This design was run with a modified .lib file in place of the original IHP SG13G2 PDK's. Gate delays, capacitances and power were changed (see the excerpt below), so these are not the results of the original IHP SG13G2. The PDK's .lef, .gds and wire RC files are unchanged.

--- config.mk ---
export PLATFORM = ihp-sg13g2
export DESIGN_NAME = seq_addsub_n
export DESIGN_NICKNAME = d
export VERILOG_FILES = /design/src/rtl/seq_addsub_n.sv
export SDC_FILE = /design/constraint.sdc
export NUM_CORES = 1
export LEC_CHECK = 0
export ABC_AREA = 0
export BUFFER_PORTS_ARGS = -buffer_cell sg13g2_buf_1
export CAP_MARGIN = 40
export CORE_ASPECT_RATIO = 0.6
export CORE_UTILIZATION = 46
export DETAILED_ROUTE_END_ITERATION = 10
export GPL_ROUTABILITY_DRIVEN = 0
export GPL_TIMING_DRIVEN = 0
export LIB_FILES = /design/modified/sg13g2_stdcell_typ_1p20V_25C.lib
export PLACE_DENSITY = 0.69
export SETUP_SLACK_MARGIN = 0.15
export SLEW_MARGIN = 0
export SYNTH_ARGS = -nofsm -noshare
export SYNTH_HDL_FRONTEND = slang
export SYNTH_SLANG_ARGS = --single-unit
--- constraint.sdc ---
create_clock -name clk -period 2.59 [get_ports clk]
set_clock_uncertainty 0.05 [all_clocks]
set_input_delay 0.518 -clock clk [delete_from_list [all_inputs] [get_ports clk]]
set_output_delay 0.518 -clock clk [all_outputs]
set_load 0.02 [all_outputs]
--- src/rtl/seq_addsub_n.sv ---
// seq_addsub_n: multi-cycle two's-complement adder/subtractor.
// The operands are captured on the accepting edge. They are then summed
// CHUNK bits per cycle through a ripple of full-adder cells. When the last
// chunk is done, the overflow policy selected by OVF_MODE is applied to the
// result.
module seq_addsub_n #(
    parameter int unsigned WIDTH    = 16,
    parameter int unsigned CHUNK    = 4,
    parameter int unsigned OVF_MODE = 0
) (
    input  logic             clk,
    input  logic             rst,
    input  logic             start_i,
    input  logic             sub_i,
    input  logic [WIDTH-1:0] a_i,
    input  logic [WIDTH-1:0] b_i,
    output logic             busy_o,
    output logic             done_o,
    output logic [WIDTH-1:0] result_o,
    output logic             overflow_o,
    output logic             carry_out_o
);

    localparam int unsigned N     = WIDTH / CHUNK;
    localparam int unsigned IDX_W = (N > 1) ? $clog2(N) : 1;
    localparam logic [IDX_W-1:0] LAST_IDX = IDX_W'(N - 1);

    typedef enum logic [1:0] {
        S_IDLE = 2'd0,
        S_RUN  = 2'd1,
        S_DONE = 2'd2
    } state_t;

    state_t             state_q;
    logic [WIDTH-1:0]   op_a_q;
    logic [WIDTH-1:0]   op_b_q;
    logic [WIDTH-1:0]   sum_q;
    logic               carry_q;
    logic [IDX_W-1:0]   idx_q;
    logic               busy_q;
    logic               done_q;
    logic [WIDTH-1:0]   result_q;
    logic               overflow_q;
    logic               carry_out_q;

    // Next-state values produced by the chunk adder and the overflow policy
    int unsigned        base_s;
    logic [CHUNK:0]     chain_s;
    logic [WIDTH-1:0]   sum_d;
    logic               carry_d;
    logic               ovf_d;
    logic [WIDTH-1:0]   result_d;

    // Ripple of CHUNK full-adder cells over the current chunk, merged into the partial sum
    always_comb begin
        base_s     = int'(idx_q) * CHUNK;
        sum_d      = sum_q;
        chain_s    = {(CHUNK+1){1'b0}};
        chain_s[0] = carry_q;
        for (int k = 0; k < int'(CHUNK); k++) begin
            sum_d[base_s + k] = op_a_q[base_s + k] ^ op_b_q[base_s + k] ^ chain_s[k];
            chain_s[k+1]      = (op_a_q[base_s + k] & op_b_q[base_s + k]) |
                                (chain_s[k] & (op_a_q[base_s + k] ^ op_b_q[base_s + k]));
        end
        carry_d = chain_s[CHUNK];
    end

    // Signed overflow detection and the result substitution chosen by OVF_MODE
    always_comb begin
        ovf_d = (op_a_q[WIDTH-1] == op_b_q[WIDTH-1]) && (sum_d[WIDTH-1] != op_a_q[WIDTH-1]);
        if (ovf_d) begin
            case (OVF_MODE)
                32'd0:   result_d = {WIDTH{1'b0}};
                32'd1:   result_d = op_a_q[WIDTH-1] ? {1'b1, {(WIDTH-1){1'b0}}}
                                                    : {1'b0, {(WIDTH-1){1'b1}}};
                default: result_d = sum_d;
            endcase
        end else begin
            result_d = sum_d;
        end
    end

    // Control FSM: operand capture, chunk sequencing and registered outputs
    always_ff @(posedge clk) begin
        if (rst) begin
            state_q     <= S_IDLE;
            op_a_q      <= {WIDTH{1'b0}};
            op_b_q      <= {WIDTH{1'b0}};
            sum_q       <= {WIDTH{1'b0}};
            carry_q     <= 1'b0;
            idx_q       <= {IDX_W{1'b0}};
            busy_q      <= 1'b0;
            done_q      <= 1'b0;
            result_q    <= {WIDTH{1'b0}};
            overflow_q  <= 1'b0;
            carry_out_q <= 1'b0;
        end else begin
            case (state_q)
                S_IDLE, S_DONE: begin
                    done_q <= 1'b0;
                    if (start_i) begin
                        // Subtraction is a + ~b + 1: invert b and seed the carry with sub
                        op_a_q  <= a_i;
                        op_b_q  <= b_i ^ {WIDTH{sub_i}};
                        carry_q <= sub_i;
                        sum_q   <= {WIDTH{1'b0}};
                        idx_q   <= {IDX_W{1'b0}};
                        busy_q  <= 1'b1;
                        state_q <= S_RUN;
                    end else begin
                        busy_q  <= 1'b0;
                        state_q <= S_IDLE;
                    end
                end
                S_RUN: begin
                    sum_q   <= sum_d;
                    carry_q <= carry_d;
                    if (idx_q == LAST_IDX) begin
                        result_q    <= result_d;
                        overflow_q  <= ovf_d;
                        carry_out_q <= carry_d;
                        busy_q      <= 1'b0;
                        done_q      <= 1'b1;
                        state_q     <= S_DONE;
                    end else begin
                        idx_q   <= idx_q + IDX_W'(1);
                        busy_q  <= 1'b1;
                        done_q  <= 1'b0;
                        state_q <= S_RUN;
                    end
                end
                default: begin
                    busy_q  <= 1'b0;
                    done_q  <= 1'b0;
                    state_q <= S_IDLE;
                end
            endcase
        end
    end

    assign busy_o      = busy_q;
    assign done_o      = done_q;
    assign result_o    = result_q;
    assign overflow_o  = overflow_q;
    assign carry_out_o = carry_out_q;

endmodule

--- ihp-sg13g2_excerpts/config.mk ---
# Excerpt of ihp-sg13g2/config.mk
# A value set with ?= is a default, which the design's own settings replace.
export DONT_USE_CELLS += \
sg13g2_lgcp_1 \
sg13g2_sighold \
sg13g2_slgcp_1 \
sg13g2_dfrbp_2
export IO_PLACER_V ?= Metal2
export IO_PLACER_H ?= Metal3
export MIN_ROUTING_LAYER    ?= Metal2
export MAX_ROUTING_LAYER    ?= Metal5
--- ihp-sg13g2_excerpts/tech.lef ---
# Excerpt of ihp-sg13g2/lef/sg13g2_tech.lef
LAYER Metal1
  TYPE ROUTING ;
  DIRECTION HORIZONTAL ;
  PITCH 0.42 ;
  WIDTH 0.16 ;
END Metal1
LAYER Metal2
  TYPE ROUTING ;
  DIRECTION VERTICAL ;
  PITCH 0.48 ;
  WIDTH 0.20 ;
END Metal2
LAYER Metal3
  TYPE ROUTING ;
  DIRECTION HORIZONTAL ;
  PITCH 0.42 ;
  WIDTH 0.20 ;
END Metal3
LAYER Metal4
  TYPE ROUTING ;
  DIRECTION VERTICAL ;
  PITCH 0.48 ;
  WIDTH 0.20 ;
END Metal4
LAYER Metal5
  TYPE ROUTING ;
  DIRECTION HORIZONTAL ;
  PITCH 0.42 ;
  WIDTH 0.20 ;
END Metal5
# Excerpt of ihp-sg13g2/lef/sg13g2_stdcell.lef
SITE CoreSite
  CLASS CORE ;
  SIZE 0.48 BY 3.78 ;
END CoreSite
--- ihp-sg13g2_excerpts/setRC.tcl ---
# Excerpt of ihp-sg13g2/setRC.tcl
# kohm/um and pF/um, for estimates until the routed wires are extracted.
set_layer_rc -layer Metal2 -resistance 2.53519E-03 -capacitance 1.69121E-04
set_layer_rc -layer Metal3 -resistance 1.54329E-03 -capacitance 1.82832E-04
set_layer_rc -layer Metal4 -resistance 6.31424E-04 -capacitance 1.66454E-04
set_layer_rc -layer Metal5 -resistance 6.84051E-04 -capacitance 8.57431E-05
set_wire_rc -signal -resistance 2.07259E-03 -capacitance 1.73072E-04
set_wire_rc -clock -resistance 2.48603E-03 -capacitance 1.44812E-04
--- ihp-sg13g2_excerpts/modified/cells.lib ---
/* Modified .lib (not the original IHP SG13G2 values) */
/* Excerpt of the modified library that the flow read. It holds, for a selection of cell families,
   the type with the most instances after synthesis (run 1). Some cells of the worst setup path
   after layout (run 1) are included. Some of that path's arcs have their delay table, with only the
   index points near the path's slews and loads. Where several tables fit an arc's edges, the
   slowest sets its delay; tables that set no delay on this path are left out. Further tables are
   examples, with their first few index points only. Other cells, attributes and tables are omitted.
   */
/* /design/modified/sg13g2_stdcell_typ_1p20V_25C.lib (modified) */
library (sg13g2_stdcell_typ_1p20V_25C) {
  delay_model : table_lookup;
  capacitive_load_unit (1,pf);
  leakage_power_unit : "1pW";
  time_unit : "1ns";
  voltage_unit : "1V";
  input_threshold_pct_fall : 50;
  input_threshold_pct_rise : 50;
  nom_voltage : 1.2;
  output_threshold_pct_fall : 50;
  output_threshold_pct_rise : 50;
  slew_lower_threshold_pct_fall : 20;
  slew_lower_threshold_pct_rise : 20;
  slew_upper_threshold_pct_fall : 80;
  slew_upper_threshold_pct_rise : 80;
  power_lut_template (POWER_7x7ds1) {
    variable_1 : input_transition_time;
    variable_2 : total_output_net_capacitance;
  }
  lu_table_template (TIMING_DELAY_7x7ds1) {
    variable_1 : input_net_transition;
    variable_2 : total_output_net_capacitance;
  }
  power_lut_template (passive_POWER_7x1ds1) {
    variable_1 : input_transition_time;
  }
  cell (sg13g2_a21oi_1) {
    area : 9.072;
    cell_leakage_power : 96.1607;
    pin (Y) {
      direction : "output";
      function : "!((A1*A2)+B1)";
      timing () {
        related_pin : "A1";
        timing_sense : negative_unate;
        timing_type : combinational;
        cell_rise (TIMING_DELAY_7x7ds1) {
          index_1 ("0.0186, 0.0966");
          index_2 ("0.001, 0.0234, 0.039");
          values ( \
            "0.0516012, 0.196573, 0.29561", \
            "0.0799126, 0.232278, 0.331781" \
          );
        }
      }
    }
    pin (A1) {
      direction : "input";
      capacitance : 0.00298378;
    }
    pin (A2) {
      direction : "input";
      capacitance : 0.003019;
    }
    pin (B1) {
      direction : "input";
      capacitance : 0.00284951;
    }
  }
  cell (sg13g2_and2_1) {
    area : 9.072;
    cell_leakage_power : 132.106;
    pin (X) {
      direction : "output";
      function : "(A*B)";
      timing () {
        related_pin : "A";
        timing_sense : positive_unate;
        timing_type : combinational;
        cell_fall (TIMING_DELAY_7x7ds1) {
          index_1 ("0.0186, 0.0966");
          index_2 ("0.001, 0.0234");
          values ( \
            "0.0535615, 0.106683", \
            "0.0854406, 0.139887" \
          );
        }
      }
    }
    pin (A) {
      direction : "input";
      capacitance : 0.00300022;
    }
    pin (B) {
      direction : "input";
      capacitance : 0.00299262;
    }
  }
  cell (sg13g2_buf_1) {
    area : 7.2576;
    cell_leakage_power : 49.6426;
    pin (X) {
      direction : "output";
      function : "A";
    }
    pin (A) {
      direction : "input";
      capacitance : 0.00185598;
    }
  }
  cell (sg13g2_buf_16) {
    area : 45.36;
    pin (X) {
      direction : "output";
      function : "A";
      timing () {
        related_pin : "A";
        timing_sense : positive_unate;
        timing_type : combinational;
        cell_fall (TIMING_DELAY_7x7ds1) {
          index_1 ("0.0186, 0.0966, 0.174");
          index_2 ("0.001, 0.3744");
          values ( \
            "0.0631229, 0.12956", \
            "0.100157, 0.167888", \
            "0.124746, 0.194519" \
          );
        }
      }
    }
    pin (A) {
      direction : "input";
      capacitance : 0.0139809;
    }
  }
  cell (sg13g2_buf_8) {
    area : 23.5872;
    pin (X) {
      direction : "output";
      function : "A";
      timing () {
        related_pin : "A";
        timing_sense : positive_unate;
        timing_type : combinational;
        cell_fall (TIMING_DELAY_7x7ds1) {
          index_1 ("0.0186, 0.0966");
          index_2 ("0.001, 0.1872");
          values ( \
            "0.0630408, 0.128584", \
            "0.100198, 0.166951" \
          );
        }
      }
    }
    pin (A) {
      direction : "input";
      capacitance : 0.00702394;
    }
  }
  cell (sg13g2_dfrbpq_1) {
    area : 48.9888;
    cell_leakage_power : 490.095;
    pin (Q) {
      direction : "output";
      function : "IQ";
      timing () {
        related_pin : "CLK";
        timing_sense : non_unate;
        timing_type : rising_edge;
        cell_rise (TIMING_DELAY_7x7ds1) {
          index_1 ("0.0186, 0.0966");
          index_2 ("0.001, 0.0234");
          values ( \
            "0.110982, 0.157305", \
            "0.137657, 0.184388" \
          );
        }
      }
    }
    pin (CLK) {
      direction : "input";
      capacitance : 0.00296356;
      internal_power () {
        rise_power (passive_POWER_7x1ds1) {
          index_1 ("0.0186, 0.0966");
          values ( \
            "0.00651761, 0.00628969" \
          );
        }
      }
    }
    pin (D) {
      direction : "input";
      capacitance : 0.00151899;
    }
    pin (RESET_B) {
      direction : "input";
      capacitance : 0.00544273;
    }
    ff (IQ,IQN) {
      clear : "RESET_B'";
      clocked_on : "CLK";
      next_state : "D";
    }
  }
  cell (sg13g2_inv_1) {
    area : 5.4432;
    cell_leakage_power : 40.322;
    pin (Y) {
      direction : "output";
      function : "!(A)";
      timing () {
        related_pin : "A";
        timing_sense : negative_unate;
        timing_type : combinational;
        cell_rise (TIMING_DELAY_7x7ds1) {
          index_1 ("0.0186, 0.0966");
          index_2 ("0.001, 0.0234, 0.039");
          values ( \
            "0.0162461, 0.0670686, 0.101228", \
            "0.0314684, 0.100629, 0.13615" \
          );
        }
      }
    }
    pin (A) {
      direction : "input";
      capacitance : 0.0026954;
    }
  }
  cell (sg13g2_mux2_1) {
    area : 18.144;
    pin (X) {
      direction : "output";
      function : "(!S*A0)+(S*A1)";
      timing () {
        related_pin : "S";
        timing_sense : negative_unate;
        timing_type : combinational;
        when : "(A0 * !A1)";
        cell_fall (TIMING_DELAY_7x7ds1) {
          index_1 ("0.0966, 0.174, 0.3294");
          index_2 ("0.001, 0.0234");
          values ( \
            "0.128994, 0.178498", \
            "0.14495, 0.194365", \
            "0.167836, 0.217322" \
          );
        }
      }
    }
    pin (A0) {
      direction : "input";
      capacitance : 0.00233566;
    }
    pin (A1) {
      direction : "input";
      capacitance : 0.00242307;
    }
    pin (S) {
      direction : "input";
      capacitance : 0.00424226;
    }
  }
  cell (sg13g2_mux4_1) {
    area : 38.1024;
    cell_leakage_power : 390.579;
    pin (X) {
      direction : "output";
      function : "(A0*(!S0*!S1))+(A1*(S0*!S1))+(A2*(!S0*S1))+(A3*(S0*S1))";
    }
    pin (A0) {
      direction : "input";
      capacitance : 0.00233722;
    }
    pin (A1) {
      direction : "input";
      capacitance : 0.00231818;
    }
    pin (A2) {
      direction : "input";
      capacitance : 0.00233608;
    }
    pin (A3) {
      direction : "input";
      capacitance : 0.00238796;
    }
    pin (S0) {
      direction : "input";
      capacitance : 0.00692898;
    }
    pin (S1) {
      direction : "input";
      capacitance : 0.00421516;
    }
  }
  cell (sg13g2_nand2_1) {
    area : 7.2576;
    cell_leakage_power : 40.6228;
    pin (Y) {
      direction : "output";
      function : "!(A*B)";
      timing () {
        related_pin : "A";
        timing_sense : negative_unate;
        timing_type : combinational;
        cell_rise (TIMING_DELAY_7x7ds1) {
          index_1 ("0.0186, 0.0966, 0.174");
          index_2 ("0.001, 0.0234");
          values ( \
            "0.0154482, 0.059065", \
            "0.0297198, 0.0880688", \
            "0.0368419, 0.111049" \
          );
        }
      }
      internal_power () {
        related_pin : "B";
        rise_power (POWER_7x7ds1) {
          index_1 ("0.0186, 0.0966");
          index_2 ("0.001, 0.0234, 0.039");
          values ( \
            "0.00205242, 0.00220766, 0.00218169", \
            "0.00189191, 0.00206443, 0.00206989" \
          );
        }
      }
    }
    pin (A) {
      direction : "input";
      capacitance : 0.0026262;
    }
    pin (B) {
      direction : "input";
      capacitance : 0.00271009;
    }
  }
  cell (sg13g2_nor2_1) {
    area : 7.2576;
    cell_leakage_power : 71.3142;
    pin (Y) {
      direction : "output";
      function : "!(A+B)";
      timing () {
        related_pin : "A";
        timing_sense : negative_unate;
        timing_type : combinational;
        cell_rise (TIMING_DELAY_7x7ds1) {
          index_1 ("0.0186, 0.0966, 0.174");
          index_2 ("0.001, 0.0234, 0.039");
          values ( \
            "0.0444648, 0.183292, 0.278458", \
            "0.0695472, 0.216282, 0.311768", \
            "0.0831761, 0.245068, 0.341772" \
          );
        }
      }
      internal_power () {
        related_pin : "B";
        rise_power (POWER_7x7ds1) {
          index_1 ("0.0186, 0.0966, 0.174");
          index_2 ("0.001, 0.0234");
          values ( \
            "0.00186792, 0.00221729", \
            "0.00179816, 0.00200548", \
            "0.00192702, 0.00198698" \
          );
        }
      }
    }
    pin (A) {
      direction : "input";
      capacitance : 0.00294946;
    }
    pin (B) {
      direction : "input";
      capacitance : 0.00283149;
    }
  }
  cell (sg13g2_o21ai_1) {
    area : 9.072;
    cell_leakage_power : 62.0536;
    pin (Y) {
      direction : "output";
      function : "!((A1+A2)*B1)";
      timing () {
        related_pin : "A1";
        timing_sense : negative_unate;
        timing_type : combinational;
        cell_rise (TIMING_DELAY_7x7ds1) {
          index_1 ("0.0966, 0.174");
          index_2 ("0.001, 0.0234, 0.039");
          values ( \
            "0.0696043, 0.186903, 0.265481", \
            "0.0831353, 0.207148, 0.286013" \
          );
        }
      }
    }
    pin (A1) {
      direction : "input";
      capacitance : 0.00407958;
    }
    pin (A2) {
      direction : "input";
      capacitance : 0.00404213;
    }
    pin (B1) {
      direction : "input";
      capacitance : 0.00388365;
    }
  }
  cell (sg13g2_or2_1) {
    area : 9.072;
    cell_leakage_power : 105.703;
    pin (X) {
      direction : "output";
      function : "(A+B)";
      timing () {
        related_pin : "A";
        timing_sense : positive_unate;
        timing_type : combinational;
        cell_rise (TIMING_DELAY_7x7ds1) {
          index_1 ("0.0186, 0.0966");
          index_2 ("0.001, 0.0234");
          values ( \
            "0.054112, 0.117447", \
            "0.0897892, 0.153627" \
          );
        }
      }
    }
    pin (A) {
      direction : "input";
      capacitance : 0.00266625;
    }
    pin (B) {
      direction : "input";
      capacitance : 0.00248089;
    }
  }
  cell (sg13g2_tiehi) {
    area : 7.2576;
    cell_leakage_power : 38.9043;
    pin (L_HI) {
      direction : "output";
      function : "1";
    }
  }
  cell (sg13g2_xor2_1) {
    area : 14.5152;
    cell_leakage_power : 97.953;
    pin (X) {
      direction : "output";
      function : "(A^B)";
      timing () {
        related_pin : "A";
        timing_sense : non_unate;
        timing_type : combinational;
        cell_rise (TIMING_DELAY_7x7ds1) {
          index_1 ("0.0186, 0.0966, 0.174");
          index_2 ("0.001, 0.0234");
          values ( \
            "0.0405211, 0.13156", \
            "0.0602643, 0.154399", \
            "0.0723465, 0.173625" \
          );
        }
      }
    }
    pin (A) {
      direction : "input";
      capacitance : 0.0053431;
    }
    pin (B) {
      direction : "input";
      capacitance : 0.00477612;
    }
  }
}
Results with the modified .lib:
# Yosys cells after proc, flatten, opt, wreduce, memory -nomap -nowiden
# Index checks and enable logic that the tools add are counted.
classes:
  div_mod_pow: 0
  mul: 0
  add_sub_neg: 4
  shift: 0
  n_mux: 43
  n_eq_ne: 7
  n_lt_le_gt_ge: 8
  bitwise: 22
  n_reduce_logical: 13
op_table:
  columns: ["op", "count"]
  rows:
  - ["greater-or-equal comparator 32 x 1 -> 1 bit, second input constant", 3]
  - ["bitwise mux 16 bit", 4]
  - ["two-way mux 16 bit", 2]
  - ["case mux 16 bit (2 select lines)", 1]
  - ["binary-select mux 1 bit (select 4 bit)", 6]
  - ["two-way mux 1 bit", 17]
  - ["bitwise XOR 16 bit", 1]
  - ["less-than comparator 5 bit, second input constant", 3]
  - ["demux 1 bit (select 4 bit)", 3]
  - ["adder 4 x 2 -> 5 bit, second input constant", 2]
  - ["bitwise AND 1 bit", 8]
  - ["case mux 2 bit (2 select lines)", 2]
  - ["bitwise XOR 1 bit", 8]
  - ["two-way mux 2 bit", 3]
  - ["AND reduction 2 bit", 3]
  - ["adder 4 x 1 -> 5 bit, second input constant", 1]
  - ["logical AND 1 bit", 5]
  - ["less-than comparator 4 x 5 -> 1 bit, second input constant", 1]
  - ["binary-select mux 1 bit (select 2 bit)", 2]
  - ["equality test 2 bit, second input constant", 2]
  - ["greater-or-equal comparator 4 x 1 -> 1 bit, second input constant", 1]
  - ["!= test 2 bit, second input constant", 2]
  - ["OR 1 bit", 4]
  - ["case mux 1 bit (2 select lines)", 2]
  - ["other kinds (10)", 11]
totals:
  romBits: 0
  register_bits: 73
  n_memories: 0
  in_bits: 36
  out_inout_bits: 20
  latch_bits: 0
  ram_bits: 0

# Logic depth before layout (Yosys ltp)
# Gate-level depths: netlist (run 1).
depth:
  depth_word: 14
  mapped_depth: 10
  depth_no_buf: 6

# Least setup slack after synthesis (run 1)
# Ideal clock, no wire load.
synth_path:
  path_type: "input port to flip-flop"
  from: "input port sub_i"
  to: "register op_b_q[10]"
  cell_stages: 5
  t_required_ns: 2.447
  arrival_ns: 1.132
  slack_ns: 1.315
  setup_time_ns: 0.093
  path_buffers: 2
  cell_sequence: "buf_1 -> buf_1 -> xor2_1 -> nor2_1 -> nor3_1"
synth_between:
  elab_chain_len: 1
synth_lines:
  columns: ["item", "line_no", "rtl"]
  rows:
  - ["start, declared", "14", "input logic sub_i,"]
  - ["bitwise XOR 16 bit", "104", "op_b_q <= b_i ^ {WIDTH{sub_i}};"]
  - ["end signal, assigned", "88", "op_b_q <= {WIDTH{1'b0}};"]
  - ["end signal, assigned", "104", null]
  - ["end, declared", "36", "logic [WIDTH-1:0] op_b_q;"]
# No other way between the ends.
# A chain may end at the register's enable or synchronous reset.

# Worst setup path after layout (run 1)
layout_path:
  from: "register idx_q[0]"
  to: "register result_q[8] (netlist: result_o[8])"
layout_between:
  elab_chain_len: 14
  elab_cells_between_ends: 65
  classes_between: "add/sub: 3; order compare: 8; eq/ne: 2; mux: 29; bitwise: 17; reduce/logical: 6"
layout_lines:
  columns: ["item", "line_no", "rtl"]
  rows:
  - ["start, declared", "39", "logic [IDX_W-1:0] idx_q;"]
  - ["start signal, assigned", "91", "idx_q <= {IDX_W{1'b0}};"]
  - ["start signal, assigned", "107", "idx_q <= {IDX_W{1'b0}};"]
  - ["start signal, assigned", "126", "idx_q <= idx_q + IDX_W'(1);"]
  - ["branches (longest 14 deep; another with greater-or-equal comparator 32 x 1 -> 1 bit)", null, null]
  - ["end signal, assigned", "94", "result_q <= {WIDTH{1'b0}};"]
  - ["end signal, assigned", "119", "result_q <= result_d;"]
  - ["end, declared", "42", "logic [WIDTH-1:0] result_q;"]
# Parallel ways; which one is timed is not known. The select of a mux whose other input is x is not followed.

# Use of the excerpt's cells after synthesis (run 1)
synth_cells_by_type:
  columns: ["lib_cell", "count", "area_um2"]
  rows:
  - ["dfrbpq_1", 68, 3331.2]
  - ["nand2_1", 60, 435.5]
  - ["nor2_1", 51, 370.1]
  - ["buf_1", 26, 188.7]
  - ["o21ai_1", 23, 208.7]
  - ["a21oi_1", 22, 199.6]
  - ["xor2_1", 17, 246.8]
  - ["mux4_1", 8, 304.8]
  - ["and2_1", 4, 36.3]
  - ["or2_1", 4, 36.3]
  - ["inv_1", 3, 16.3]
  - ["buf_16", 2, 90.7]
  - ["buf_8", 2, 47.2]
  - ["mux2_1", 2, 36.3]
  - ["tiehi", 1, 7.3]
  - ["types not in the excerpt (13)", 78, 819.7]
  - ["all cells", 371, 6375.4]

# Slew, load and delay along the final worst setup path (run 1)
# Extracted parasitics: loads include the wires, and delays are computed at the effective capacitance, not at the whole load.
layout_launch:
  path_type: "flip-flop to flip-flop"
  launch_clk_at_ns: 0.2679
layout_arcs:
  columns: ["lib_cell", "arc", "edges", "input_wire_delay_ns", "in_slew_ns", "output_load_pF", "arc_delay_ns"]
  rows:
  - ["dfrbpq_1", "CLK->Q", "rise->rise", 0.0000, 0.0255, 0.0092, 0.1302]
  - ["buf_8", "A->X", "rise->rise", 0.0001, 0.0334, 0.0662, 0.0875]
  - ["buf_2", "A->X", "rise->rise", 0.0017, 0.0452, 0.0180, 0.0948]
  - ["buf_1", "A->X", "rise->rise", 0.0002, 0.0473, 0.0542, 0.2132]
  - ["mux4_1", "S1->X", "rise->fall", 0.0004, 0.2252, 0.0184, 0.1754]
  - ["and2_1", "A->X", "fall->fall", 0.0004, 0.0662, 0.0046, 0.0816]
  - ["o21ai_1", "A2->Y", "fall->rise", 0.0000, 0.0246, 0.0240, 0.1627]
  - ["mux2_1", "S->X", "rise->fall", 0.0003, 0.1909, 0.0099, 0.1671]
  - ["buf_8", "A->X", "fall->fall", 0.0001, 0.0403, 0.0567, 0.0923]
  - ["buf_16", "A->X", "fall->fall", 0.0017, 0.0363, 0.0176, 0.0745]
  - ["buf_1", "A->X", "fall->fall", 0.0002, 0.0199, 0.0444, 0.1548]
  - ["o21ai_1", "A1->Y", "fall->rise", 0.0006, 0.1420, 0.0039, 0.0934]
layout_path_end:
  arrival_ns: 1.8013
  t_required_ns: 2.7127
  slack_ns: 0.9114

Results with the modified .lib:
==> report_table.html, run 1 <==
<table>
<tr><th>Metric</th><th>Value</th></tr>
<tr><th colspan="2">Logic synthesis</th></tr>
<tr><td>Summed instance area of the synthesized netlist</td><td>approximately 6400 um2</td></tr>
<tr><td>Synthesized area per cell</td><td>17.2 um2</td></tr>
<tr><td>Compound-gate portion of the synthesized area</td><td>0.0987</td></tr>
<tr><td>Combinational family with the most area after synthesis</td><td>simple AND/OR/NAND/NOR gates</td></tr>
<tr><td>Xor-xnor portion of the synthesized cell area</td><td>0.0546</td></tr>
<tr><td>Number of distinct standard cells referenced by the synthesized netlist</td><td>28</td></tr>
<tr><td>Synthesis Warnings</td><td>1</td></tr>
<tr><td>Number of cells produced by synthesis</td><td>roughly 370</td></tr>
<tr><td>Synthesis-stage register bit count</td><td>68</td></tr>
<tr><td>Most used DFF post-synth</td><td>sg13g2_dfrbpq_1</td></tr>
<tr><td>Simple logic cell fraction of the synthesized area</td><td>0.213</td></tr>
<tr><td>Mux cell area share after synthesis</td><td>0.0535</td></tr>
<tr><td>Sequential element share of the synthesized area</td><td>0.523</td></tr>
<tr><th colspan="2">Setup path</th></tr>
<tr><td>Worst path arrival time</td><td>1800 ps</td></tr>
<tr><td>Buf/Inv on CP</td><td>6</td></tr>
<tr><td>Worst-path fanout max</td><td>8</td></tr>
<tr><td>Critical setup path kind</td><td>register to register</td></tr>
<tr><td>Kind of start point of the critical path</td><td>register</td></tr>
<tr><td>Slowest stage delay, CP</td><td>roughly 210 ps</td></tr>
<tr><td>FF-to-FF setup slack</td><td>910 ps</td></tr>
<tr><td>CP top delay family</td><td>buffers and inverters</td></tr>
<tr><td>Highest-delay cell along the critical path</td><td>sg13g2_buf_1</td></tr>
<tr><td>WP data required</td><td>roughly 2700 ps</td></tr>
<tr><td>Crit-path cells</td><td>buf_8, buf_2, buf_1, mux4_1, and2_1, o21ai_1, mux2_1, buf_8, buf_16, buf_1, o21ai_1</td></tr>
<tr><td>Length in cells of the worst reg-to-reg path</td><td>11</td></tr>
<tr><td>Beginning of the worst register-to-register path</td><td>idx_q[0]$_SDFFE_PP0P_</td></tr>
<tr><td>Crit end category</td><td>register</td></tr>
<tr><td>Capture point of the worst reg-to-reg path</td><td>result_o[8]$_SDFFE_PP0P_</td></tr>
<tr><th colspan="2">Placement</th></tr>
<tr><td>DPL Wire Length</td><td>10.8 mm</td></tr>
<tr><td>Quantity of I/O buffers inserted on ports</td><td>between 50 and 60</td></tr>
<tr><th colspan="2">Timing</th></tr>
<tr><td>Least-Margin Pin Slew</td><td>332 ps</td></tr>
<tr><td>Slew HR</td><td>0.868</td></tr>
<tr><td>Final period util</td><td>0.648</td></tr>
<tr><td>Maximum frequency from static timing analysis</td><td>596 MHz</td></tr>
<tr><td>Max Slew Vio Count</td><td>0</td></tr>
<tr><td>RSZ-0062 raised after global routing</td><td>no</td></tr>
<tr><td>Hold WS</td><td>146 ps</td></tr>
<tr><td>Number of setup violations in the final report</td><td>0</td></tr>
<tr><td>Final number of hold-violating endpoints</td><td>0</td></tr>
<tr><td>Total negative slack for setup checks</td><td>0 ps</td></tr>
<tr><td>Max-fanout violation count</td><td>1</td></tr>
<tr><td>Time the worst path needs with I/O delays and setup</td><td>~1700 ps</td></tr>
<tr><th colspan="2">Clocking</th></tr>
<tr><td>Clock net sink count</td><td>68</td></tr>
<tr><td>Root buf cell</td><td>sg13g2_buf_8</td></tr>
<tr><td>Post-CTS sizing</td><td>0</td></tr>
<tr><td>CTS hold repair buffers</td><td>0</td></tr>
<tr><td>Worst-Skew Late Latency</td><td>~270 ps</td></tr>
<tr><td>Number of CTS-inserted buffers</td><td>17</td></tr>
<tr><td>Maximum clock path buffer count</td><td>2</td></tr>
<tr><td>Clock H-tree levels</td><td>4</td></tr>
<tr><td>Post-CTS setup-driven buffer insertion count</td><td>0</td></tr>
<tr><td>Clock tree from TritonCTS</td><td>built</td></tr>
<tr><td>Clock transition at the register clock pins on the worst setup and hold paths after CTS</td><td>30 ps</td></tr>
<tr><th colspan="2">Global route</th></tr>
<tr><td>Global-route usage over all layers</td><td>0.0821</td></tr>
<tr><td>Global-route wire length before repair</td><td>around 22 mm</td></tr>
<tr><td>Pin count of the biggest net entering global routing</td><td>17</td></tr>
<tr><td>Number of antenna violations at the first check in global routing</td><td>0</td></tr>
<tr><td>GRT Residual Overflow</td><td>0</td></tr>
<tr><td>Via count of the first global-routing pass</td><td>3220</td></tr>
<tr><th colspan="2">Detailed routing</th></tr>
<tr><td>Router iterations before antenna repair</td><td>4</td></tr>
<tr><td>Vias per std cell</td><td>5.45</td></tr>
<tr><td>Final Routed Wirelength</td><td>13.7 mm</td></tr>
<tr><td>Number of vias after detailed routing</td><td>2952</td></tr>
<tr><td>Routed len/inst</td><td>25.3 um</td></tr>
<tr><td>Count of nets left with antenna violations after detail routing</td><td>0</td></tr>
<tr><td>1st-iter DRT viols</td><td>between 100 and 150</td></tr>
<tr><td>DRC</td><td>0</td></tr>
<tr><th colspan="2">Floorplanning</th></tr>
<tr><td>Tap cells</td><td>0</td></tr>
<tr><td>Number of placement rows</td><td>23</td></tr>
<tr><td>Number of top-level pins</td><td>56</td></tr>
<tr><td>Width of the die</td><td>187 um</td></tr>
<tr><td>Placeable core region</td><td>~13000 um2</td></tr>
<tr><td>Starting density of the core</td><td>0.483</td></tr>
<tr><td>Die outline area</td><td>23600 um2</td></tr>
<tr><td>Die Ht</td><td>126 um</td></tr>
<tr><th colspan="2">Outcome</th></tr>
<tr><td>Run status</td><td>complete, but fails checks</td></tr>
<tr><td>Violated checks</td><td>fanout limit</td></tr>
<tr><th colspan="2">Layout</th></tr>
<tr><td>Signed area change from the synthesized netlist to the final layout</td><td>30.6%</td></tr>
<tr><td>Count of nets after finishing</td><td>568</td></tr>
<tr><td>Ratio of cells with drive above 1 in the final layout</td><td>0.0664</td></tr>
<tr><td>Antenna diode count</td><td>0</td></tr>
<tr><th colspan="2">Job</th></tr>
<tr><td>Total of max-cap violations</td><td>0</td></tr>
<tr><th colspan="2">Power and ir drop</th></tr>
<tr><td>Peak ir drop on the vdd network</td><td>5.28 mV</td></tr>
<tr><td>Leakage power summed over all cells</td><td>0.240 uW</td></tr>
<tr><td>Power density relative to cell area</td><td>297 nW/um2</td></tr>
<tr><th colspan="2">Hold path</th></tr>
<tr><td>Worst min-delay path endpoint</td><td>result_o[3]$_SDFFE_PP0P_</td></tr>
<tr><td>Path category of the worst min-delay check</td><td>register to register</td></tr>
<tr><td>Launch point of the worst hold path</td><td>result_o[3]$_SDFFE_PP0P_</td></tr>
<tr><td>Hold-critical path depth</td><td>2</td></tr>
</table>
-- synth_stat cells (2+ instances only) --
library cell | instances | share of area
sg13g2_dfrbpq_1 | 68 | 0.52
sg13g2_nand2_1 | 60 | 0.068
sg13g2_nor2_1 | 51 | 0.058
sg13g2_buf_1 | 26 | 0.030
sg13g2_o21ai_1 | 23 | 0.033
sg13g2_a21oi_1 | 22 | 0.031
sg13g2_xor2_1 | 17 | 0.039
sg13g2_nor3_1 | 16 | 0.023
sg13g2_nand3_1 | 15 | 0.021
sg13g2_a22oi_1 | 11 | 0.019
sg13g2_mux4_1 | 8 | 0.048
sg13g2_nand2b_1 | 8 | 0.011
sg13g2_nor2b_1 | 7 | 0.010
sg13g2_xnor2_1 | 7 | 0.016
sg13g2_a221oi_1 | 6 | 0.014
sg13g2_and2_1 | 4 | 0.0057
sg13g2_or2_1 | 4 | 0.0057
sg13g2_inv_1 | 3 | 0.0026
sg13g2_buf_16 | 2 | 0.014
sg13g2_buf_2 | 2 | 0.0028
sg13g2_buf_8 | 2 | 0.0074
sg13g2_mux2_1 | 2 | 0.0057
sg13g2_nand3b_1 | 2 | 0.0040
-- how the worst max path moves through the flow --
stage	startpoint	endpoint	slack, ps	depth (start not counted)
after floorplan	sub_i	op_b_q[10]$_SDFFE_PP0P_	1320	5
after global placement	start_i	op_b_q[3]$_SDFFE_PP0P_	1110	6
after detailed placement	idx_q[0]$_SDFFE_PP0P_	result_o[6]$_SDFFE_PP0P_	930	11
after CTS	idx_q[0]$_SDFFE_PP0P_	result_o[7]$_SDFFE_PP0P_	900	11
after global routing	idx_q[0]$_SDFFE_PP0P_	result_o[7]$_SDFFE_PP0P_	790	11
final	idx_q[0]$_SDFFE_PP0P_	result_o[8]$_SDFFE_PP0P_	910	11
-- kinds of logic after synthesis --
group / count (synthesis)
simple gates: 170
other cells: 1
xor+xnor: 24
flops: 68
compound gates: 63
mux: 10
buf+inv: 35
-- area by class of cell --
class                   count  area, um2
inverters                   3       16.3
flip-flops and latches     68       3330
repair buffers             75        544
plain buffers              32        345
clock buffers              29        924
tie cells                  68        494
fillers                   676       4860
multi-input cells         267       2680
-- through the flow --
stage	std cells	instance area, um2	power, uW	setup slack, ps	utilization
2_1_floorplan	438	6860	1040	1320	-
3_3_place_gp	492	7250	1100	1110	0.550
3_5_place_dp	513	7410	1110	929	0.562
4_1_cts	542	8330	2490	895	0.632
5_1_grt	542	8330	2560	788	0.632
6_report	542	8330	2480	911	0.632
-- cells in the final DEF, fill, tap and decap left out, drive strengths merged --
master	instances
a21oi	23
a221oi	6
a22oi	11
and2	4
and3	1
buf	136
dfrbpq	68
inv	3
mux2	2
mux4	8
nand2	60
nand2b	8
nand3	15
nand3b	2
nor2	51
nor2b	7
nor3	16
nor4	1
o21ai	23
or2	4
or3	1
tiehi	68
xnor2	7
xor2	17
-- worst register-to-register path, stage by stage, from the launching register on --
cell and delay (ps):
sg13g2_dfrbpq_1 130, sg13g2_buf_8 90, sg13g2_buf_2 100, sg13g2_buf_1 210, sg13g2_mux4_1 180, sg13g2_and2_1 80, sg13g2_o21ai_1 160, sg13g2_mux2_1 170
sg13g2_buf_8 90, sg13g2_buf_16 80, sg13g2_buf_1 160, sg13g2_o21ai_1 90
-- layer usage --
| metal | wire (um) | GRT usage |
|---|---|---|
| Metal5 | 0 | 0 |
| Metal2 | 6540 | 0.176 |
| Metal3 | 7000 | 0.154 |
| Metal4 | 156 | 0 |
-- flip-flops by register name, indices dropped and copies added, names as in the netlist --
name / count
op_b_q: 16
idx_q: 2
sum_q: 12
done_o: 1
op_a_q: 16
carry_out_o: 1
overflow_o: 1
result_o: 16
carry_q: 1
state_q: 2
-- power by group --
group	switching [uW]	internal, uW
combinational	139	84.6
sequential	17.5	873
clock	364	998
No activity file was read; power rests on OpenSTA's default activity.
==> run 2, diff against run 1 <==
--- a/config.mk
+++ b/config.mk
@@ -14,7 +14,7 @@
 export GPL_ROUTABILITY_DRIVEN = 0
 export GPL_TIMING_DRIVEN = 0
 export LIB_FILES = /design/modified/sg13g2_stdcell_typ_1p20V_25C.lib
-export PLACE_DENSITY = 0.69
+export PLACE_DENSITY = 0.72
 export SETUP_SLACK_MARGIN = 0.15
 export SLEW_MARGIN = 0
 export SYNTH_ARGS = -nofsm -noshare
==> constraint.sdc (replaced) <==
create_clock -name clk -period 1.41 [get_ports clk]
set_clock_uncertainty 0.05 [all_clocks]
set_input_delay 0.282 -clock clk [delete_from_list [all_inputs] [get_ports clk]]
set_output_delay 0.282 -clock clk [all_outputs]
set_load 0.02 [all_outputs]
Results with the modified .lib:
==> report_table.html, run 2 (synthesis gave the netlist of run 1 again) <==
<table>
<tr><th>Metric</th><th>Value</th></tr>
<tr><th colspan="2">Outcome</th></tr>
<tr><td>Run status</td><td>complete, but fails checks</td></tr>
<tr><td>Violated checks</td><td>fanout limit</td></tr>
<tr><th colspan="2">Global route</th></tr>
<tr><td>Number of antenna violations at the first check in global routing</td><td>0</td></tr>
<tr><td>Global-route usage over all layers</td><td>0.0810</td></tr>
<tr><td>Pin count of the biggest net entering global routing</td><td>17</td></tr>
<tr><td>GRT Residual Overflow</td><td>0</td></tr>
<tr><td>Via count of the first global-routing pass</td><td>3185</td></tr>
<tr><td>Global-route wire length before repair</td><td>21.2 mm</td></tr>
<tr><th colspan="2">Setup path</th></tr>
<tr><td>Crit end category</td><td>register</td></tr>
<tr><td>WP data required</td><td>1540 ps</td></tr>
<tr><td>FF-to-FF setup slack</td><td>40 ps</td></tr>
<tr><td>Crit-path cells</td><td>buf_8, mux4_1, a22oi_1, a21oi_2, o21ai_1, mux2_1, buf_8, buf_16, buf_16, o21ai_1</td></tr>
<tr><td>Critical setup path kind</td><td>register to register</td></tr>
<tr><td>Slowest stage delay, CP</td><td>210 ps</td></tr>
<tr><td>Highest-delay cell along the critical path</td><td>sg13g2_mux4_1</td></tr>
<tr><td>Beginning of the worst register-to-register path</td><td>idx_q[0]$_SDFFE_PP0P_</td></tr>
<tr><td>CP top delay family</td><td>compound AO/OA/AOI/OAI gates</td></tr>
<tr><td>Worst-path fanout max</td><td>8</td></tr>
<tr><td>Worst path arrival time</td><td>1500 ps</td></tr>
<tr><td>Kind of start point of the critical path</td><td>register</td></tr>
<tr><td>Length in cells of the worst reg-to-reg path</td><td>10</td></tr>
<tr><td>Buf/Inv on CP</td><td>4</td></tr>
<tr><td>Capture point of the worst reg-to-reg path</td><td>result_o[11]$_SDFFE_PP0P_</td></tr>
<tr><th colspan="2">Floorplanning</th></tr>
<tr><td>Placeable core region</td><td>13200 um2</td></tr>
<tr><td>Number of placement rows</td><td>23</td></tr>
<tr><td>Die Ht</td><td>approximately 130 um</td></tr>
<tr><td>Width of the die</td><td>187 um</td></tr>
<tr><td>Number of top-level pins</td><td>56</td></tr>
<tr><td>Die outline area</td><td>23600 um2</td></tr>
<tr><td>Tap cells</td><td>0</td></tr>
<tr><td>Starting density of the core</td><td>0.483</td></tr>
<tr><th colspan="2">Timing</th></tr>
<tr><td>Hold WS</td><td>114 ps</td></tr>
<tr><td>Max Slew Vio Count</td><td>0</td></tr>
<tr><td>Max-fanout violation count</td><td>1</td></tr>
<tr><td>Maximum frequency from static timing analysis</td><td>729 MHz</td></tr>
<tr><td>RSZ-0062 raised after global routing</td><td>yes</td></tr>
<tr><td>Least-Margin Pin Slew</td><td>318 ps</td></tr>
<tr><td>Total negative slack for setup checks</td><td>0 ps</td></tr>
<tr><td>Number of setup violations in the final report</td><td>0</td></tr>
<tr><td>Time the worst path needs with I/O delays and setup</td><td>1370 ps</td></tr>
<tr><td>Final number of hold-violating endpoints</td><td>0</td></tr>
<tr><td>Slew HR</td><td>0.873</td></tr>
<tr><td>Final period util</td><td>0.972</td></tr>
<tr><th colspan="2">Hold path</th></tr>
<tr><td>Path category of the worst min-delay check</td><td>input port to register</td></tr>
<tr><td>Launch point of the worst hold path</td><td>a_i[7]</td></tr>
<tr><td>Hold-critical path depth</td><td>3</td></tr>
<tr><td>Worst min-delay path endpoint</td><td>op_a_q[7]$_SDFFE_PP0P_</td></tr>
<tr><th colspan="2">Power and ir drop</th></tr>
<tr><td>Power density relative to cell area</td><td>approximately 530 nW/um2</td></tr>
<tr><td>Peak ir drop on the vdd network</td><td>9.16 mV</td></tr>
<tr><td>Total chip power</td><td>about 4600 uW</td></tr>
<tr><td>Leakage power summed over all cells</td><td>0.228 uW</td></tr>
<tr><th colspan="2">Layout</th></tr>
<tr><td>Ratio of cells with drive above 1 in the final layout</td><td>0.0940</td></tr>
<tr><td>Count of nets after finishing</td><td>590</td></tr>
<tr><td>Final Instance Area</td><td>8650 um2</td></tr>
<tr><td>Antenna diode count</td><td>0</td></tr>
<tr><td>Signed area change from the synthesized netlist to the final layout</td><td>35.6%</td></tr>
<tr><td>Most common library cell in the layout ignoring fill and taps</td><td>sg13g2_buf_1</td></tr>
<tr><td>Fill cells</td><td>659</td></tr>
<tr><td>Storage cell area</td><td>3330 um2</td></tr>
<tr><td>Most used cells in the layout excluding fill and tap cells</td><td>sg13g2_buf_1 (111), sg13g2_tiehi (68), sg13g2_dfrbpq_1 (67)</td></tr>
<tr><td>End-of-flow core utilization</td><td>0.656</td></tr>
<tr><td>Multi-input combinational cell area</td><td>2700 um2</td></tr>
<tr><th colspan="2">Detailed routing</th></tr>
<tr><td>Number of vias after detailed routing</td><td>3104</td></tr>
<tr><td>Count of nets left with antenna violations after detail routing</td><td>0</td></tr>
<tr><td>Final Routed Wirelength</td><td>13.9 mm</td></tr>
<tr><td>DRC</td><td>0</td></tr>
<tr><td>Routed len/inst</td><td>24.6 um</td></tr>
<tr><td>Router iterations before antenna repair</td><td>4</td></tr>
<tr><td>Vias per std cell</td><td>5.50</td></tr>
<tr><td>1st-iter DRT viols</td><td>~150</td></tr>
<tr><th colspan="2">Placement</th></tr>
<tr><td>Dpl cell area</td><td>7410 um2</td></tr>
<tr><td>DPL Wire Length</td><td>between 10 and 15 mm</td></tr>
<tr><td>Quantity of I/O buffers inserted on ports</td><td>54</td></tr>
<tr><th colspan="2">Clocking</th></tr>
<tr><td>Number of CTS-inserted buffers</td><td>17</td></tr>
<tr><td>Clock net sink count</td><td>68</td></tr>
<tr><td>Clock transition at the register clock pins on the worst setup and hold paths after CTS</td><td>roughly 30 ps</td></tr>
<tr><td>CTS hold repair buffers</td><td>0</td></tr>
<tr><td>Maximum clock path buffer count</td><td>2</td></tr>
<tr><td>Clock tree from TritonCTS</td><td>built</td></tr>
<tr><td>Root buf cell</td><td>sg13g2_buf_8</td></tr>
<tr><td>Worst-Skew Late Latency</td><td>between 200 and 300 ps</td></tr>
<tr><td>Clock H-tree levels</td><td>4</td></tr>
<tr><th colspan="2">Job</th></tr>
<tr><td>Total of max-cap violations</td><td>0</td></tr>
</table>
[run 2: routing by layer]
metal | GRT usage | wire, um
Metal2 | 0.181 | 6550
Metal3 | 0.146 | 6780
Metal4 | 0 | 533
Metal5 | 0 | 18
[run 2: layout make-up]
class	count	area share
buffer	32	0.0418
inverter	3	0.00189
clock buffer	29	0.107
timing repair buffer	97	0.0948
tie	68	0.0571
multi-input combinational	267	0.312
sequential	68	0.385
[run 2: worst reg2reg max path: stages (launching register included)]
cell and delay, ps:
sg13g2_dfrbpq_1 130, sg13g2_buf_8 80, sg13g2_mux4_1 220, sg13g2_a22oi_1 140, sg13g2_a21oi_2 110, sg13g2_o21ai_1 110, sg13g2_mux2_1 140, sg13g2_buf_8 90
sg13g2_buf_16 70, sg13g2_buf_16 70, sg13g2_o21ai_1 70
[run 2: how the worst max path moves through the flow]
stage / cells after the start / to / slack (ps) / from
final: 10 / result_o[11]$_SDFFE_PP0P_ / 40 / idx_q[0]$_SDFFE_PP0P_
after global routing: 10 / result_o[7]$_SDFFE_PP0P_ / -40 / idx_q[0]$_SDFFE_PP0P_
after CTS: 10 / result_o[11]$_SDFFE_PP0P_ / 50 / idx_q[0]$_SDFFE_PP0P_
after detailed placement: 12 / result_o[6]$_SDFFE_PP0P_ / -230 / idx_q[0]$_SDFFE_PP0P_
after global placement: 8 / result_o[9]$_SDFFE_PP0P_ / 8 / idx_q[1]$_SDFFE_PP0P_
after floorplan: 8 / result_o[5]$_SDFFE_PP0P_ / 150 / idx_q[1]$_SDFFE_PP0P_
[run 2: repair_timing]
action	4_1_cts	5_1_grt
setup endpoints to repair	25	24
pin swaps	14	11
setup buffers	13	9
resized for setup	14	12
[run 2: metrics by stage]
stage	std cells	worst slack, ps
6_report	564	39.0
5_1_grt	564	-37.7
4_1_cts	555	54.8
3_5_place_dp	513	-229
3_3_place_gp	492	7.95
2_1_floorplan	438	151
[run 2: power by group]
part           switching, uW  internal [uW]  total [uW]
Sequential              31.5           1600        1630
Clock                    679           1830        2510
Combinational            265            180         445
==> run 3, diff against run 2 <==
--- a/config.mk
+++ b/config.mk
@@ -9,6 +9,7 @@
 export BUFFER_PORTS_ARGS = -buffer_cell sg13g2_buf_1
 export CAP_MARGIN = 40
 export CORE_ASPECT_RATIO = 0.6
+export CORE_MARGIN = 35
 export CORE_UTILIZATION = 46
 export DETAILED_ROUTE_END_ITERATION = 10
 export GPL_ROUTABILITY_DRIVEN = 0
==> constraint.sdc (replaced) <==
create_clock -name clk -period 1.1 [get_ports clk]
set_clock_uncertainty 0.05 [all_clocks]
set_input_delay 0.22 -clock clk [delete_from_list [all_inputs] [get_ports clk]]
set_output_delay 0.22 -clock clk [all_outputs]
set_load 0.02 [all_outputs]
Results with the modified .lib:
==> report_table.html, run 3 (synthesis gave the netlist of run 1 again) <==
<table>
<tr><th>Metric</th><th>Value</th></tr>
<tr><th colspan="2">Detailed routing</th></tr>
<tr><td>Final Routed Wirelength</td><td>~16 mm</td></tr>
<tr><td>1st-iter DRT viols</td><td>198</td></tr>
<tr><td>Routed len/inst</td><td>27.8 um</td></tr>
<tr><td>Routed length on Metal3</td><td>7.62 mm</td></tr>
<tr><td>Vias per std cell</td><td>5.59</td></tr>
<tr><td>Detailed-routing wirelength on Metal2</td><td>7.57 mm</td></tr>
<tr><td>Count of nets left with antenna violations after detail routing</td><td>0</td></tr>
<tr><td>DRC</td><td>0</td></tr>
<tr><td>Metal4 wire length</td><td>729 um</td></tr>
<tr><td>Number of vias after detailed routing</td><td>3222</td></tr>
<tr><td>Router iterations before antenna repair</td><td>4</td></tr>
<tr><th colspan="2">Clocking</th></tr>
<tr><td>Number of CTS-inserted buffers</td><td>17</td></tr>
<tr><td>Clock net sink count</td><td>68</td></tr>
<tr><td>Worst-Skew Late Latency</td><td>270 ps</td></tr>
<tr><td>Maximum clock path buffer count</td><td>2</td></tr>
<tr><td>Clock tree from TritonCTS</td><td>built</td></tr>
<tr><td>CTS hold repair buffers</td><td>0</td></tr>
<tr><td>Root buf cell</td><td>sg13g2_buf_8</td></tr>
<tr><td>Clock H-tree levels</td><td>4</td></tr>
<tr><td>Clock transition at the register clock pins on the worst setup and hold paths after CTS</td><td>30 ps</td></tr>
<tr><th colspan="2">Timing</th></tr>
<tr><td>Slew HR</td><td>0.910</td></tr>
<tr><td>Max-fanout violation count</td><td>1</td></tr>
<tr><td>RSZ-0062 raised after global routing</td><td>yes</td></tr>
<tr><td>Time the worst path needs with I/O delays and setup</td><td>1360 ps</td></tr>
<tr><td>Hold WS</td><td>56.0 ps</td></tr>
<tr><td>Final number of hold-violating endpoints</td><td>0</td></tr>
<tr><td>Maximum frequency from static timing analysis</td><td>736 MHz</td></tr>
<tr><td>Total negative slack for setup checks</td><td>-6060 ps</td></tr>
<tr><td>PnR worst setup slack</td><td>-258 ps</td></tr>
<tr><td>Least-Margin Pin Slew</td><td>226 ps</td></tr>
<tr><td>Max Slew Vio Count</td><td>0</td></tr>
<tr><td>Number of setup violations in the final report</td><td>31</td></tr>
<tr><td>Final period util</td><td>1.23</td></tr>
<tr><th colspan="2">Floorplanning</th></tr>
<tr><td>Die outline area</td><td>between 30000 and 40000 um2</td></tr>
<tr><td>Tap cells</td><td>0</td></tr>
<tr><td>Number of placement rows</td><td>23</td></tr>
<tr><td>Width of the die</td><td>between 200 and 250 um</td></tr>
<tr><td>Placeable core region</td><td>13200 um2</td></tr>
<tr><td>Die Ht</td><td>~160 um</td></tr>
<tr><td>Number of top-level pins</td><td>56</td></tr>
<tr><td>Starting density of the core</td><td>0.483</td></tr>
<tr><th colspan="2">Layout</th></tr>
<tr><td>Antenna diode count</td><td>0</td></tr>
<tr><td>Most common library cell in the layout ignoring fill and taps</td><td>sg13g2_buf_1</td></tr>
<tr><td>Fill cells</td><td>646</td></tr>
<tr><td>Signed area change from the synthesized netlist to the final layout</td><td>40.2%</td></tr>
<tr><td>Count of nets after finishing</td><td>around 600</td></tr>
<tr><td>Ratio of cells with drive above 1 in the final layout</td><td>0.132</td></tr>
<tr><td>Most used cells in the layout excluding fill and tap cells</td><td>sg13g2_buf_1 (106), sg13g2_tiehi (68), sg13g2_dfrbpq_1 (66)</td></tr>
<tr><th colspan="2">Hold path</th></tr>
<tr><td>Path category of the worst min-delay check</td><td>input port to register</td></tr>
<tr><td>Worst min-delay path endpoint</td><td>op_a_q[7]$_SDFFE_PP0P_</td></tr>
<tr><td>Launch point of the worst hold path</td><td>a_i[7]</td></tr>
<tr><td>Hold-critical path depth</td><td>3</td></tr>
<tr><th colspan="2">Setup path</th></tr>
<tr><td>Length in cells of the worst reg-to-reg path</td><td>11</td></tr>
<tr><td>Kind of start point of the critical path</td><td>register</td></tr>
<tr><td>Capture point of the worst reg-to-reg path</td><td>result_o[13]$_SDFFE_PP0P_</td></tr>
<tr><td>WP data required</td><td>1230 ps</td></tr>
<tr><td>Beginning of the worst register-to-register path</td><td>idx_q[0]$_SDFFE_PP0P_</td></tr>
<tr><td>FF-to-FF setup slack</td><td>-260 ps</td></tr>
<tr><td>Worst path arrival time</td><td>around 1500 ps</td></tr>
<tr><td>Critical setup path kind</td><td>register to register</td></tr>
<tr><td>Crit end category</td><td>register</td></tr>
<tr><td>Worst-path fanout max</td><td>8</td></tr>
<tr><th colspan="2">Outcome</th></tr>
<tr><td>Run status</td><td>complete, but fails checks</td></tr>
<tr><td>Violated checks</td><td>fanout limit, setup timing</td></tr>
<tr><th colspan="2">Global route</th></tr>
<tr><td>Global-route wire length before repair</td><td>23.3 mm</td></tr>
<tr><td>Pin count of the biggest net entering global routing</td><td>17</td></tr>
<tr><td>Via count of the first global-routing pass</td><td>3345</td></tr>
<tr><td>Global-route usage over all layers</td><td>0.0584</td></tr>
<tr><td>Number of antenna violations at the first check in global routing</td><td>0</td></tr>
<tr><td>GRT Residual Overflow</td><td>0</td></tr>
<tr><th colspan="2">Power and ir drop</th></tr>
<tr><td>Peak ir drop on the vdd network</td><td>a little under 9 mV</td></tr>
<tr><td>Leakage power summed over all cells</td><td>0.218 uW</td></tr>
<tr><td>Power density relative to cell area</td><td>667 nW/um2</td></tr>
<tr><th colspan="2">Placement</th></tr>
<tr><td>Quantity of I/O buffers inserted on ports</td><td>54</td></tr>
<tr><td>DPL Wire Length</td><td>~12 mm</td></tr>
<tr><th colspan="2">Job</th></tr>
<tr><td>Total of max-cap violations</td><td>0</td></tr>
</table>
run 3: changes by cell type in the layout (fill, tap and decap cells not counted), sizes merged:
cell	previous run	this run
buf	158	170
run 3: layer usage:
layer | global-route usage | part of all wire | vias up
Metal3 | 0.108 | 0.48 | 125
Metal5 | 0 | 0.0045 | -
Metal1 | - | - | 1645
Metal2 | 0.127 | 0.47 | 1445
Metal4 | 0 | 0.046 | 7
run 3: through the flow:
step	util	worst slack, ps	cells	area [um2]	power (uW)
after floorplan	-	-128	438	6870	2450
after global placement	0.551	-245	492	7260	2590
after detailed placement	0.562	-570	513	7410	2630
after CTS	0.656	-250	562	8650	5920
after global routing	0.678	-293	576	8940	6170
final	0.678	-258	576	8940	5960
run 3: how the worst max path moves through the flow:
stage | end | slack, ps | depth (start not counted) | from
after floorplan | result_o[5]$_SDFFE_PP0P_ | -130 | 8 | idx_q[0]$_SDFFE_PP0P_
after global placement | result_o[1]$_SDFFE_PP0P_ | -240 | 8 | idx_q[0]$_SDFFE_PP0P_
after detailed placement | result_o[13]$_SDFFE_PP0P_ | -570 | 12 | idx_q[0]$_SDFFE_PP0P_
after CTS | result_o[13]$_SDFFE_PP0P_ | -250 | 10 | idx_q[1]$_SDFFE_PP0P_
after global routing | result_o[0]$_SDFFE_PP0P_ | -290 | 11 | idx_q[0]$_SDFFE_PP0P_
final | result_o[13]$_SDFFE_PP0P_ | -260 | 11 | idx_q[0]$_SDFFE_PP0P_
run 3: report_power, final:
group	internal, uW	switching [uW]
clock network	2350	872
logic	273	368
registers	2060	41.2
run 3: final cells by class:
| type | count | area, um2 | area share |
|---|---|---|---|
| Inverter | 3 | 16.3 | 0.00183 |
| Buffer | 32 | 463 | 0.0518 |
| Tie cell | 68 | 494 | 0.0552 |
| Timing Repair Buffer | 109 | 987 | 0.110 |
| Multi-Input combinational cell | 267 | 2720 | 0.304 |
| Clock buffer | 29 | 924 | 0.103 |
| Sequential cell | 68 | 3330 | 0.373 |
run 3: worst max-delay path, stage by stage (launching register included):
cell and delay [ps]:
sg13g2_dfrbpq_1 130, sg13g2_buf_8 80, sg13g2_buf_1 80, sg13g2_mux4_1 140
sg13g2_a22oi_1 120, sg13g2_a21oi_2 90, sg13g2_o21ai_1 120, sg13g2_mux2_1 150
sg13g2_buf_8 80, sg13g2_buf_16 70, sg13g2_buf_16 70, sg13g2_o21ai_1 80
run 3: what timing repair did:
action                                  4_1_cts  5_1_grt
endpoints found under the setup margin       63       62
setup buffers                                20       14
pin swaps                                    13       17
gates resized for setup                      36       28
